`config.mk`:
```
export PLATFORM = ihp-sg13g2
export DESIGN_NAME = count_tracker
export DESIGN_NICKNAME = d
export VERILOG_FILES = /design/src/rtl/count_tracker.sv
export SDC_FILE = /design/constraint.sdc
export NUM_CORES = 1
export LEC_CHECK = 0
export ABC_AREA = 1
export ABC_CLOCK_PERIOD_IN_PS = 3300
export BUFFER_PORTS_ARGS = -buffer_cell sg13g2_buf_2
export CELL_PAD_IN_SITES_DETAIL_PLACEMENT = 0
export CELL_PAD_IN_SITES_GLOBAL_PLACEMENT = 1
export CORE_UTILIZATION = 45
export CTS_CLUSTER_SIZE = 6
export DETAILED_ROUTE_END_ITERATION = 8
export GPL_TIMING_DRIVEN = 0
export PLACE_DENSITY_LB_ADDON = 0.1
export SYNTH_ARGS = -nofsm -noshare
export SYNTH_HDL_FRONTEND = slang
export SYNTH_SLANG_ARGS = --single-unit
```
`constraint.sdc`:
```
create_clock -name clk -period 3.3 [get_ports clk]
set_input_delay 0.165 -clock clk [delete_from_list [all_inputs] [get_ports clk]]
set_output_delay 0.165 -clock clk [all_outputs]
set_load 0.01 [all_outputs]
```
`src/rtl/count_tracker.sv`:
```
`default_nettype none
// ============================================================================
// Module      : count_tracker
// Description : Follows a sampled 4-bit counter and classifies its motion as
//               unlocked, counting up or counting down. It reports wraps,
//               direction changes and illegal steps, and keeps a saturating
//               count of the illegal steps.
//               Optional feature macro: COUNT_TRACKER_LOAD_EN adds the ld and
//               ld_data ports, so that a known counter load is checked
//               against its load value instead of being judged as a step.
// Revision    : 1.0 - initial release
// ============================================================================
module count_tracker (
    input  logic       clk,
    input  logic       rst_n,
    input  logic       valid,
    input  logic [3:0] cnt_in,
`ifdef COUNT_TRACKER_LOAD_EN
    input  logic       ld,
    input  logic [3:0] ld_data,
`endif
    output logic       locked,
    output logic       dir_up,
    output logic       dir_down,
    output logic       wrap,
    output logic       dir_chg,
    output logic       err,
    output logic [7:0] err_cnt
);

    typedef enum logic [1:0] {
        ST_UNLOCKED  = 2'd0,
        ST_LOCK_UP   = 2'd1,
        ST_LOCK_DOWN = 2'd2
    } state_t;

    localparam logic [3:0] C_STEP_UP   = 4'd1;
    localparam logic [3:0] C_STEP_DOWN = 4'd15;
    localparam logic [3:0] C_STEP_HOLD = 4'd0;
    localparam logic [7:0] C_CNT_MAX   = 8'hFF;

    state_t     state_q, state_d;
    logic [3:0] prev_q, prev_d;
    logic       have_prev_q, have_prev_d;
    logic       wrap_q, wrap_d;
    logic       dir_chg_q, dir_chg_d;
    logic       err_q, err_d;
    logic [7:0] err_cnt_q, err_cnt_d;

    logic [3:0] delta;
    logic       load_hit;
    logic       load_bad;

    // Modulo-16 step between this sample and the previous one.
    assign delta = cnt_in - prev_q;

    // A load cycle is judged against ld_data instead of against the step rules.
`ifdef COUNT_TRACKER_LOAD_EN
    assign load_hit = ld;
    assign load_bad = (cnt_in != ld_data);
`else
    assign load_hit = 1'b0;
    assign load_bad = 1'b0;
`endif

    // Next-state, history and pulse computation for one sample.
    always_comb begin
        state_d     = state_q;
        prev_d      = prev_q;
        have_prev_d = have_prev_q;
        wrap_d      = 1'b0;
        dir_chg_d   = 1'b0;
        err_d       = 1'b0;
        err_cnt_d   = err_cnt_q;

        if (valid) begin
            prev_d      = cnt_in;
            have_prev_d = 1'b1;

            // The very first sample after reset only seeds the history.
            if (have_prev_q) begin
                if (load_hit) begin
                    if (load_bad) begin
                        err_d   = 1'b1;
                        state_d = ST_UNLOCKED;
                    end
                end else begin
                    case (state_q)
                        ST_UNLOCKED: begin
                            if (delta == C_STEP_UP) begin
                                state_d = ST_LOCK_UP;
                            end else if (delta == C_STEP_DOWN) begin
                                state_d = ST_LOCK_DOWN;
                            end
                        end
                        ST_LOCK_UP: begin
                            if (delta == C_STEP_UP) begin
                                wrap_d = (prev_q == 4'd15);
                            end else if (delta == C_STEP_DOWN) begin
                                state_d   = ST_LOCK_DOWN;
                                dir_chg_d = 1'b1;
                            end else if (delta != C_STEP_HOLD) begin
                                state_d = ST_UNLOCKED;
                                err_d   = 1'b1;
                            end
                        end
                        ST_LOCK_DOWN: begin
                            if (delta == C_STEP_DOWN) begin
                                wrap_d = (prev_q == 4'd0);
                            end else if (delta == C_STEP_UP) begin
                                state_d   = ST_LOCK_UP;
                                dir_chg_d = 1'b1;
                            end else if (delta != C_STEP_HOLD) begin
                                state_d = ST_UNLOCKED;
                                err_d   = 1'b1;
                            end
                        end
                        default: begin
                            state_d = ST_UNLOCKED;
                        end
                    endcase
                end
            end
        end

        if (err_d && (err_cnt_q != C_CNT_MAX)) begin
            err_cnt_d = err_cnt_q + 8'd1;
        end
    end

    // State, history and pulse registers with asynchronous clear.
    always_ff @(posedge clk or negedge rst_n) begin
        if (!rst_n) begin
            state_q     <= ST_UNLOCKED;
            prev_q      <= 4'd0;
            have_prev_q <= 1'b0;
            wrap_q      <= 1'b0;
            dir_chg_q   <= 1'b0;
            err_q       <= 1'b0;
            err_cnt_q   <= 8'd0;
        end else begin
            state_q     <= state_d;
            prev_q      <= prev_d;
            have_prev_q <= have_prev_d;
            wrap_q      <= wrap_d;
            dir_chg_q   <= dir_chg_d;
            err_q       <= err_d;
            err_cnt_q   <= err_cnt_d;
        end
    end

    assign locked   = (state_q == ST_LOCK_UP) || (state_q == ST_LOCK_DOWN);
    assign dir_up   = (state_q == ST_LOCK_UP);
    assign dir_down = (state_q == ST_LOCK_DOWN);
    assign wrap     = wrap_q;
    assign dir_chg  = dir_chg_q;
    assign err      = err_q;
    assign err_cnt  = err_cnt_q;

endmodule
`default_nettype wire

```
`ihp-sg13g2_excerpts/config.mk`:
```
# From ihp-sg13g2/config.mk (excerpt)
# The design's config.mk overrides what is set with ?=.
export DONT_USE_CELLS += \
sg13g2_lgcp_1 \
sg13g2_sighold \
sg13g2_slgcp_1 \
sg13g2_dfrbp_2
export IO_PLACER_V ?= Metal2
export IO_PLACER_H ?= Metal3
export CORE_MARGIN ?= 17.5
export PLACE_DENSITY ?= 0.65
export MIN_ROUTING_LAYER    ?= Metal2
export MAX_ROUTING_LAYER    ?= Metal5
```
`ihp-sg13g2_excerpts/tech.lef`:
```
# From ihp-sg13g2/lef/sg13g2_tech.lef (excerpt)
LAYER Metal2
  TYPE ROUTING ;
  DIRECTION VERTICAL ;
  PITCH 0.48 ;
  WIDTH 0.20 ;
END Metal2
LAYER Metal3
  TYPE ROUTING ;
  DIRECTION HORIZONTAL ;
  PITCH 0.42 ;
  WIDTH 0.20 ;
END Metal3
LAYER Metal4
  TYPE ROUTING ;
  DIRECTION VERTICAL ;
  PITCH 0.48 ;
  WIDTH 0.20 ;
END Metal4
LAYER Metal5
  TYPE ROUTING ;
  DIRECTION HORIZONTAL ;
  PITCH 0.42 ;
  WIDTH 0.20 ;
END Metal5
# From ihp-sg13g2/lef/sg13g2_stdcell.lef (excerpt)
SITE CoreSite
  CLASS CORE ;
  SIZE 0.48 BY 3.78 ;
END CoreSite
```
`ihp-sg13g2_excerpts/setRC.tcl`:
```
# From ihp-sg13g2/setRC.tcl (excerpt)
# kohm/um and pF/um, for estimates until the routed wires are extracted.
set_layer_rc -layer Metal2 -resistance 2.53519E-03 -capacitance 1.69121E-04
set_layer_rc -layer Metal3 -resistance 1.54329E-03 -capacitance 1.82832E-04
set_layer_rc -layer Metal4 -resistance 6.31424E-04 -capacitance 1.66454E-04
set_layer_rc -layer Metal5 -resistance 6.84051E-04 -capacitance 8.57431E-05
set_wire_rc -signal -resistance 2.07259E-03 -capacitance 1.73072E-04
set_wire_rc -clock -resistance 2.48603E-03 -capacitance 1.44812E-04
```
`ihp-sg13g2_excerpts/cells.lib`:
```
/* An excerpt, not the whole library; the values are those that the flow read. Cells: for some kinds
   of gate, the type with the most instances after synthesis. It also covers part of the worst setup
   path after layout. Delay tables are given for some arcs of that path, cut to the rows and columns
   near its slews and loads. Further tables are examples, with their first few index points only.
   Other cells, attributes and tables are omitted. */
/* ihp-sg13g2/lib/sg13g2_stdcell_typ_1p20V_25C.lib */
library (sg13g2_stdcell_typ_1p20V_25C) {
  delay_model : table_lookup;
  capacitive_load_unit (1,pf);
  leakage_power_unit : "1pW";
  time_unit : "1ns";
  voltage_unit : "1V";
  input_threshold_pct_fall : 50;
  input_threshold_pct_rise : 50;
  nom_temperature : 25;
  nom_voltage : 1.2;
  output_threshold_pct_fall : 50;
  output_threshold_pct_rise : 50;
  slew_lower_threshold_pct_fall : 20;
  slew_lower_threshold_pct_rise : 20;
  slew_upper_threshold_pct_fall : 80;
  slew_upper_threshold_pct_rise : 80;
  operating_conditions (sg13g2_stdcell_typ_1p20V_25C) {
    process : 1;
    temperature : 25;
    voltage : 1.2;
  }
  lu_table_template (TIMING_DELAY_7x7ds1) {
    variable_1 : input_net_transition;
    variable_2 : total_output_net_capacitance;
  }
  power_lut_template (passive_POWER_7x1ds1) {
    variable_1 : input_transition_time;
  }
  cell (sg13g2_a21oi_2) {
    area : 14.5152;
    pin (Y) {
      direction : "output";
      function : "!((A1*A2)+B1)";
      timing () {
        related_pin : "A2";
        timing_sense : negative_unate;
        timing_type : combinational;
        cell_rise (TIMING_DELAY_7x7ds1) {
          index_1 ("0.0186, 0.0966");
          index_2 ("0.001, 0.0468");
          values ( \
            "0.0509954, 0.185723", \
            "0.0785486, 0.218856" \
          );
        }
      }
    }
    pin (A1) {
      direction : "input";
      capacitance : 0.00581304;
    }
    pin (A2) {
      direction : "input";
      capacitance : 0.00608028;
    }
    pin (B1) {
      direction : "input";
      capacitance : 0.00564011;
    }
  }
  cell (sg13g2_buf_1) {
    area : 7.2576;
    pin (X) {
      direction : "output";
      function : "A";
      timing () {
        related_pin : "A";
        timing_sense : positive_unate;
        timing_type : combinational;
        cell_rise (TIMING_DELAY_7x7ds1) {
          index_1 ("0.0186, 0.0966, 0.174");
          index_2 ("0.0234, 0.039, 0.0648");
          values ( \
            "0.115315, 0.158891, 0.230819", \
            "0.149228, 0.192875, 0.26469", \
            "0.170779, 0.214343, 0.286279" \
          );
        }
      }
    }
    pin (A) {
      direction : "input";
      capacitance : 0.00226339;
    }
  }
  cell (sg13g2_dfrbpq_1) {
    area : 48.9888;
    cell_leakage_power : 510.516;
    pin (Q) {
      direction : "output";
      function : "IQ";
      timing () {
        related_pin : "CLK";
        timing_sense : non_unate;
        timing_type : rising_edge;
        cell_rise (TIMING_DELAY_7x7ds1) {
          index_1 ("0.0186, 0.0966, 0.174");
          index_2 ("0.001, 0.0234, 0.039");
          values ( \
            "0.156312, 0.221556, 0.264872", \
            "0.193883, 0.259702, 0.303134", \
            "0.219552, 0.28525, 0.328671" \
          );
        }
      }
    }
    pin (CLK) {
      direction : "input";
      capacitance : 0.00276968;
      internal_power () {
        rise_power (passive_POWER_7x1ds1) {
          index_1 ("0.0186, 0.0966, 0.174");
          values ( \
            "0.0110468, 0.0106605, 0.0106869" \
          );
        }
      }
    }
    pin (D) {
      direction : "input";
      capacitance : 0.00141962;
    }
    pin (RESET_B) {
      direction : "input";
      capacitance : 0.00508666;
    }
    ff (IQ,IQN) {
      clear : "RESET_B'";
      clocked_on : "CLK";
      next_state : "D";
    }
  }
  cell (sg13g2_inv_1) {
    area : 5.4432;
    cell_leakage_power : 63.0032;
    pin (Y) {
      direction : "output";
      function : "!(A)";
    }
    pin (A) {
      direction : "input";
      capacitance : 0.00286745;
    }
  }
  cell (sg13g2_nand2_1) {
    area : 7.2576;
    cell_leakage_power : 81.2456;
    pin (Y) {
      direction : "output";
      function : "!(A*B)";
      timing () {
        related_pin : "B";
        timing_sense : negative_unate;
        timing_type : combinational;
        cell_fall (TIMING_DELAY_7x7ds1) {
          index_1 ("0.0186, 0.0966, 0.174");
          index_2 ("0.001, 0.0234");
          values ( \
            "0.0350609, 0.128175", \
            "0.0596944, 0.16506", \
            "0.0739712, 0.196359" \
          );
        }
      }
    }
    pin (A) {
      direction : "input";
      capacitance : 0.00288593;
    }
    pin (B) {
      direction : "input";
      capacitance : 0.00297812;
    }
  }
  cell (sg13g2_nand3_1) {
    area : 9.072;
    pin (Y) {
      direction : "output";
      function : "!(A*B*C)";
      timing () {
        related_pin : "A";
        timing_sense : negative_unate;
        timing_type : combinational;
        cell_rise (TIMING_DELAY_7x7ds1) {
          index_1 ("0.0186, 0.0966, 0.174, 0.3294");
          index_2 ("0.001, 0.0234, 0.039");
          values ( \
            "0.0256186, 0.0893872, 0.132626", \
            "0.0492942, 0.132368, 0.176997", \
            "0.0610425, 0.166523, 0.216295", \
            "0.0764684, 0.219743, 0.282208" \
          );
        }
      }
      timing () {
        related_pin : "B";
        timing_sense : negative_unate;
        timing_type : combinational;
        cell_fall (TIMING_DELAY_7x7ds1) {
          index_1 ("0.0186, 0.0966, 0.174");
          index_2 ("0.0234, 0.039, 0.0648");
          values ( \
            "0.188643, 0.281644, 0.435409", \
            "0.223065, 0.316535, 0.470481", \
            "0.254611, 0.349713, 0.504202" \
          );
        }
      }
    }
    pin (A) {
      direction : "input";
      capacitance : 0.00287977;
    }
    pin (B) {
      direction : "input";
      capacitance : 0.00300949;
    }
    pin (C) {
      direction : "input";
      capacitance : 0.00297917;
    }
  }
  cell (sg13g2_nor2_1) {
    area : 7.2576;
    cell_leakage_power : 82.9235;
    pin (Y) {
      direction : "output";
      function : "!(A+B)";
    }
    pin (A) {
      direction : "input";
      capacitance : 0.00304068;
    }
    pin (B) {
      direction : "input";
      capacitance : 0.00291906;
    }
  }
  cell (sg13g2_xnor2_1) {
    area : 14.5152;
    cell_leakage_power : 194.767;
    pin (Y) {
      direction : "output";
      function : "!(A^B)";
    }
    pin (A) {
      direction : "input";
      capacitance : 0.00562179;
    }
    pin (B) {
      direction : "input";
      capacitance : 0.00508831;
    }
  }
}
```
# Cells and area after synthesis, for the excerpt's cell types
# synth_cells_by_type
cell_type	count	total_area_um2
nand2_1	48	348.4
dfrbpq_1	18	881.8
inv_1	12	65.3
nor2_1	10	72.6
nand3_1	9	81.6
xnor2_1	6	87.1
a21oi_2	1	14.5
buf_1	1	7.3
other types (18)	46	500.8
all cells	151	2059.3

# Worst setup path after layout, arc by arc
# With extracted wires. A load is pins plus wire; the timer also models wire resistance, so a delay can differ from the table's value at that load.
# layout_launch
kind	flip-flop to flip-flop
launch_clk_at_ns	0.1930
# layout_arcs
cell_type	pins	edges	wire_delay_in_ns	input_slew_ns	output_load_pF	cell_delay_ns	out_arrival_ns
dfrbpq_1	CLK->Q	rise->rise	0.0000	0.0584	0.0229	0.2394	0.4324
nand2_1	B->Y	rise->fall	0.0001	0.0994	0.0066	0.0867	0.5193
a21oi_2	A2->Y	fall->rise	0.0000	0.0555	0.0182	0.1155	0.6348
nand2_1	A->Y	rise->fall	0.0002	0.0998	0.0112	0.1054	0.7404
nand3_1	A->Y	fall->rise	0.0001	0.0851	0.0041	0.0568	0.7973
nand2_1	B->Y	rise->fall	0.0000	0.0526	0.0160	0.1113	0.9086
nand3_1	A->Y	fall->rise	0.0003	0.1014	0.0096	0.0826	0.9915
buf_4	A->X	rise->rise	0.0001	0.0736	0.0141	0.1110	1.1026
buf_1	A->X	rise->rise	0.0001	0.0330	0.0350	0.1537	1.2564
nand3_1	B->Y	rise->fall	0.0006	0.1483	0.0328	0.3008	1.5578
nand2_1	A->Y	fall->rise	0.0003	0.2886	0.0066	0.0980	1.6561
nand2_1	A->Y	rise->fall	0.0001	0.0803	0.0032	0.0588	1.7150
# layout_capture
arrival_ns	1.7151
t_required_ns	3.3773
path_slack_ns	1.6622

==> run summary <==
routability cong.: 0.469
Max clock buf depth: 2
buffer and inverter count on the worst path: 2
CP startpoint kind: register
Clock Latency Late Sink: 190 ps
P_leak: 132 nW
hold slack: 141 ps
Crit path required time: 3380 ps
Top delay family on crit path: simple AND/OR/NAND/NOR gates
die area: 10,500 um2
CP max FO: 8
DP Worst Slack: 1650 ps
GR Overflow Total: 0
Final Max Slew Viols: 0
Post-route DRC: 0
DR vias: 1,013
critical path data arrival time: 1720 ps
Synth area leader: dfrbpq_1
Placed Cells: 174
Post-DP Area: 2260 um2
All-Layer GR Usage: 5.28%
row cnt: 17
Core ar.: 4320 um2
die width: 103 um
first-pass iteration count of the detailed router: 4
max-fanout violation count: 0
CP Cell Sequence: nand2_1, a21oi_2, nand2_1, nand3_1, nand2_1, nand3_1, buf_4, buf_1, nand3_1, nand2_1, nand2_1
CP max stage cell: nand3_1
setup TNS: 0 ps
first-pass GRT wire length: 6040 um
Via density: 5.60
synthesis-to-finish area growth: 12.5%
fillers: 269
Clock Pin Slew Worst Setup and Hold Paths: 60 ps
critical path type: reg2reg
diode count: 0
CTS tree: done
PostCTS Resize Cnt: 0
share of cells above drive strength 1: 21.5%
Seq cells post-synth: 18
most common cell after layout, fill and taps aside: nand2_1
IR drop worst, VDD: 0.00267 V
Iteration-0 DRC Markers: 83
Crit path top cell by count: nand2_1
Netlist cell types: 26
Cell Pwr Density: 270 nW/um2
storage element area: 882 um2
final count of hold timing violations: 0
fin crit share: 49.6%
# Taps: 0
H-tree depth: 2
Max Fclk: 0.611 GHz
# hold bufs at CTS: 0
IO Port Bufs: 19
syn nets: 158
Initial Util: 47.7%
setup violators final: 0
final total power: 0.626 mW
ranking of synthesized cells by area: dfrbpq_1 43%, nand2_1 17%, nand4_1 4.2%, xnor2_1 4.2%, nand3_1 4.0%
vias in the first global route: 1,047
sequential share of the synthesized area: 42.8%
Avg Cell Area, Syn: 13.6 um2
CTS Buf Count: 5
Post-Route Skew: 7.01 ps
post-synth top area share: 42.8%
Yosys warnings: 1
worst-case headroom to the max-slew limit: 88.5%
maxcap violations: 0
IO Count: 21
status: complete, no violations
ANT nets after route: 0
Cells after Synth: 151
Setup Buffers After CTS: 0
Die Span Y: 103 um
final setup margin: 1660 ps
Total Routed Length: 3590 um
worst-margin pin slew: 289 ps
per-cell routed wire length: 19.8 um
largest net degree at the start of global routing: 9
Final min period: 1640 ps
antenna violations before repair: 0
final net count: 188
Worst Hold Class: in2reg
CTS sink cnt: 18
unrepaired setup endpoints after global routing: no
Multi-input gate area: 1070 um2
Root Driver: buf_2
hpwl dp: 2940 um
fin util: 53.7%
final std cell area, no fill: 2320 um2
synthesized cell area: 2060 um2
commonest cells after routing, fill and taps aside: 48 x nand2_1, 24 x buf_2, 18 x dfrbpq_1
CP Capture Type: register
largest stage delay on the critical path: 300 ps
final cell count without fillers: 181
## sequential cells by signal (all words and copies together), names as in the netlist
| name | count |
|---|---|
| state_q | 2 |
| err | 1 |
| have_prev_q | 1 |
| err_cnt | 8 |
| wrap | 1 |
| prev_q | 4 |
| dir_chg | 1 |
## logic make-up after synthesis
| logic type | after synthesis | share of synthesized area [%] |
|---|---|---|
| XOR/XNOR | 11 | 7.75 |
| AND/OR/NAND/NOR | 97 | 39.7 |
| AO/OA/AOI/OAI | 7 | 3.35 |
| multiplexers | 1 | 0.881 |
| flip-flops | 18 | 42.8 |
| buffers and inverters | 17 | 5.46 |
## layer usage
metal   global-route usage, %  wire length, um
Metal2                   13.5             1980
Metal4                      0               32
Metal3                   8.29             1570
Metal5                      0                0
## power by group
| part | internal (mW) | switching (mW) |
|---|---|---|
| sequential | 0.344 | 0.0233 |
| clock | 0.0319 | 0.0494 |
| combinational | 0.0742 | 0.104 |
## synth_stat cells
cell type	count
nor2_1	10
nand2b_2	1
a21oi_2	1
inv_4	1
nor3_1	3
mux2_1	1
nor4_1	1
nand2_2	5
nand3_1	9
nand4_1	8
buf_4	1
buf_1	1
nand2b_1	3
o21ai_1	3
or2_1	1
a21oi_1	3
nor2_2	2
nor3_2	1
nor2b_1	4
dfrbpq_1	18
xor2_1	5
and2_2	1
inv_1	12
inv_2	2
xnor2_1	6
nand2_1	48
## worst paths after layout
kind	cells past startpoint	slack [ps]	endpoint	from
min in group asynchronous	1	180	state_q[0]$_DFFE_PN0P_	rst_n
worst min-delay path	3	140	prev_q[1]$_DFFE_PN0P_	valid
worst min register to register	1	310	err_cnt[7]$_DFFE_PN0P_	err_cnt[7]$_DFFE_PN0P_
worst max register to register	11	1660	err_cnt[1]$_DFFE_PN0P_	prev_q[1]$_DFFE_PN0P_
max in group asynchronous	2	2820	dir_chg$_DFF_PN0_	rst_n
worst max-delay path	11	1660	err_cnt[1]$_DFFE_PN0P_	prev_q[1]$_DFFE_PN0P_
## cell type report
class	instances	area share, %
plain buffers	2	0.940
clock inverters	2	0.470
clock buffers	5	1.96
repair buffers	23	8.69
flip-flops and latches	18	38.1
inverters	15	3.92
multi-input cells	116	46.0
## worst min-delay path: cells and delay by family
kind | cells | cell delay (ps)
AO/OA/AOI/OAI | 1 | 40
buffers and inverters | 1 | 60
AND/OR/NAND/NOR | 1 | 40
No activity file was read; power rests on OpenSTA's default activity.
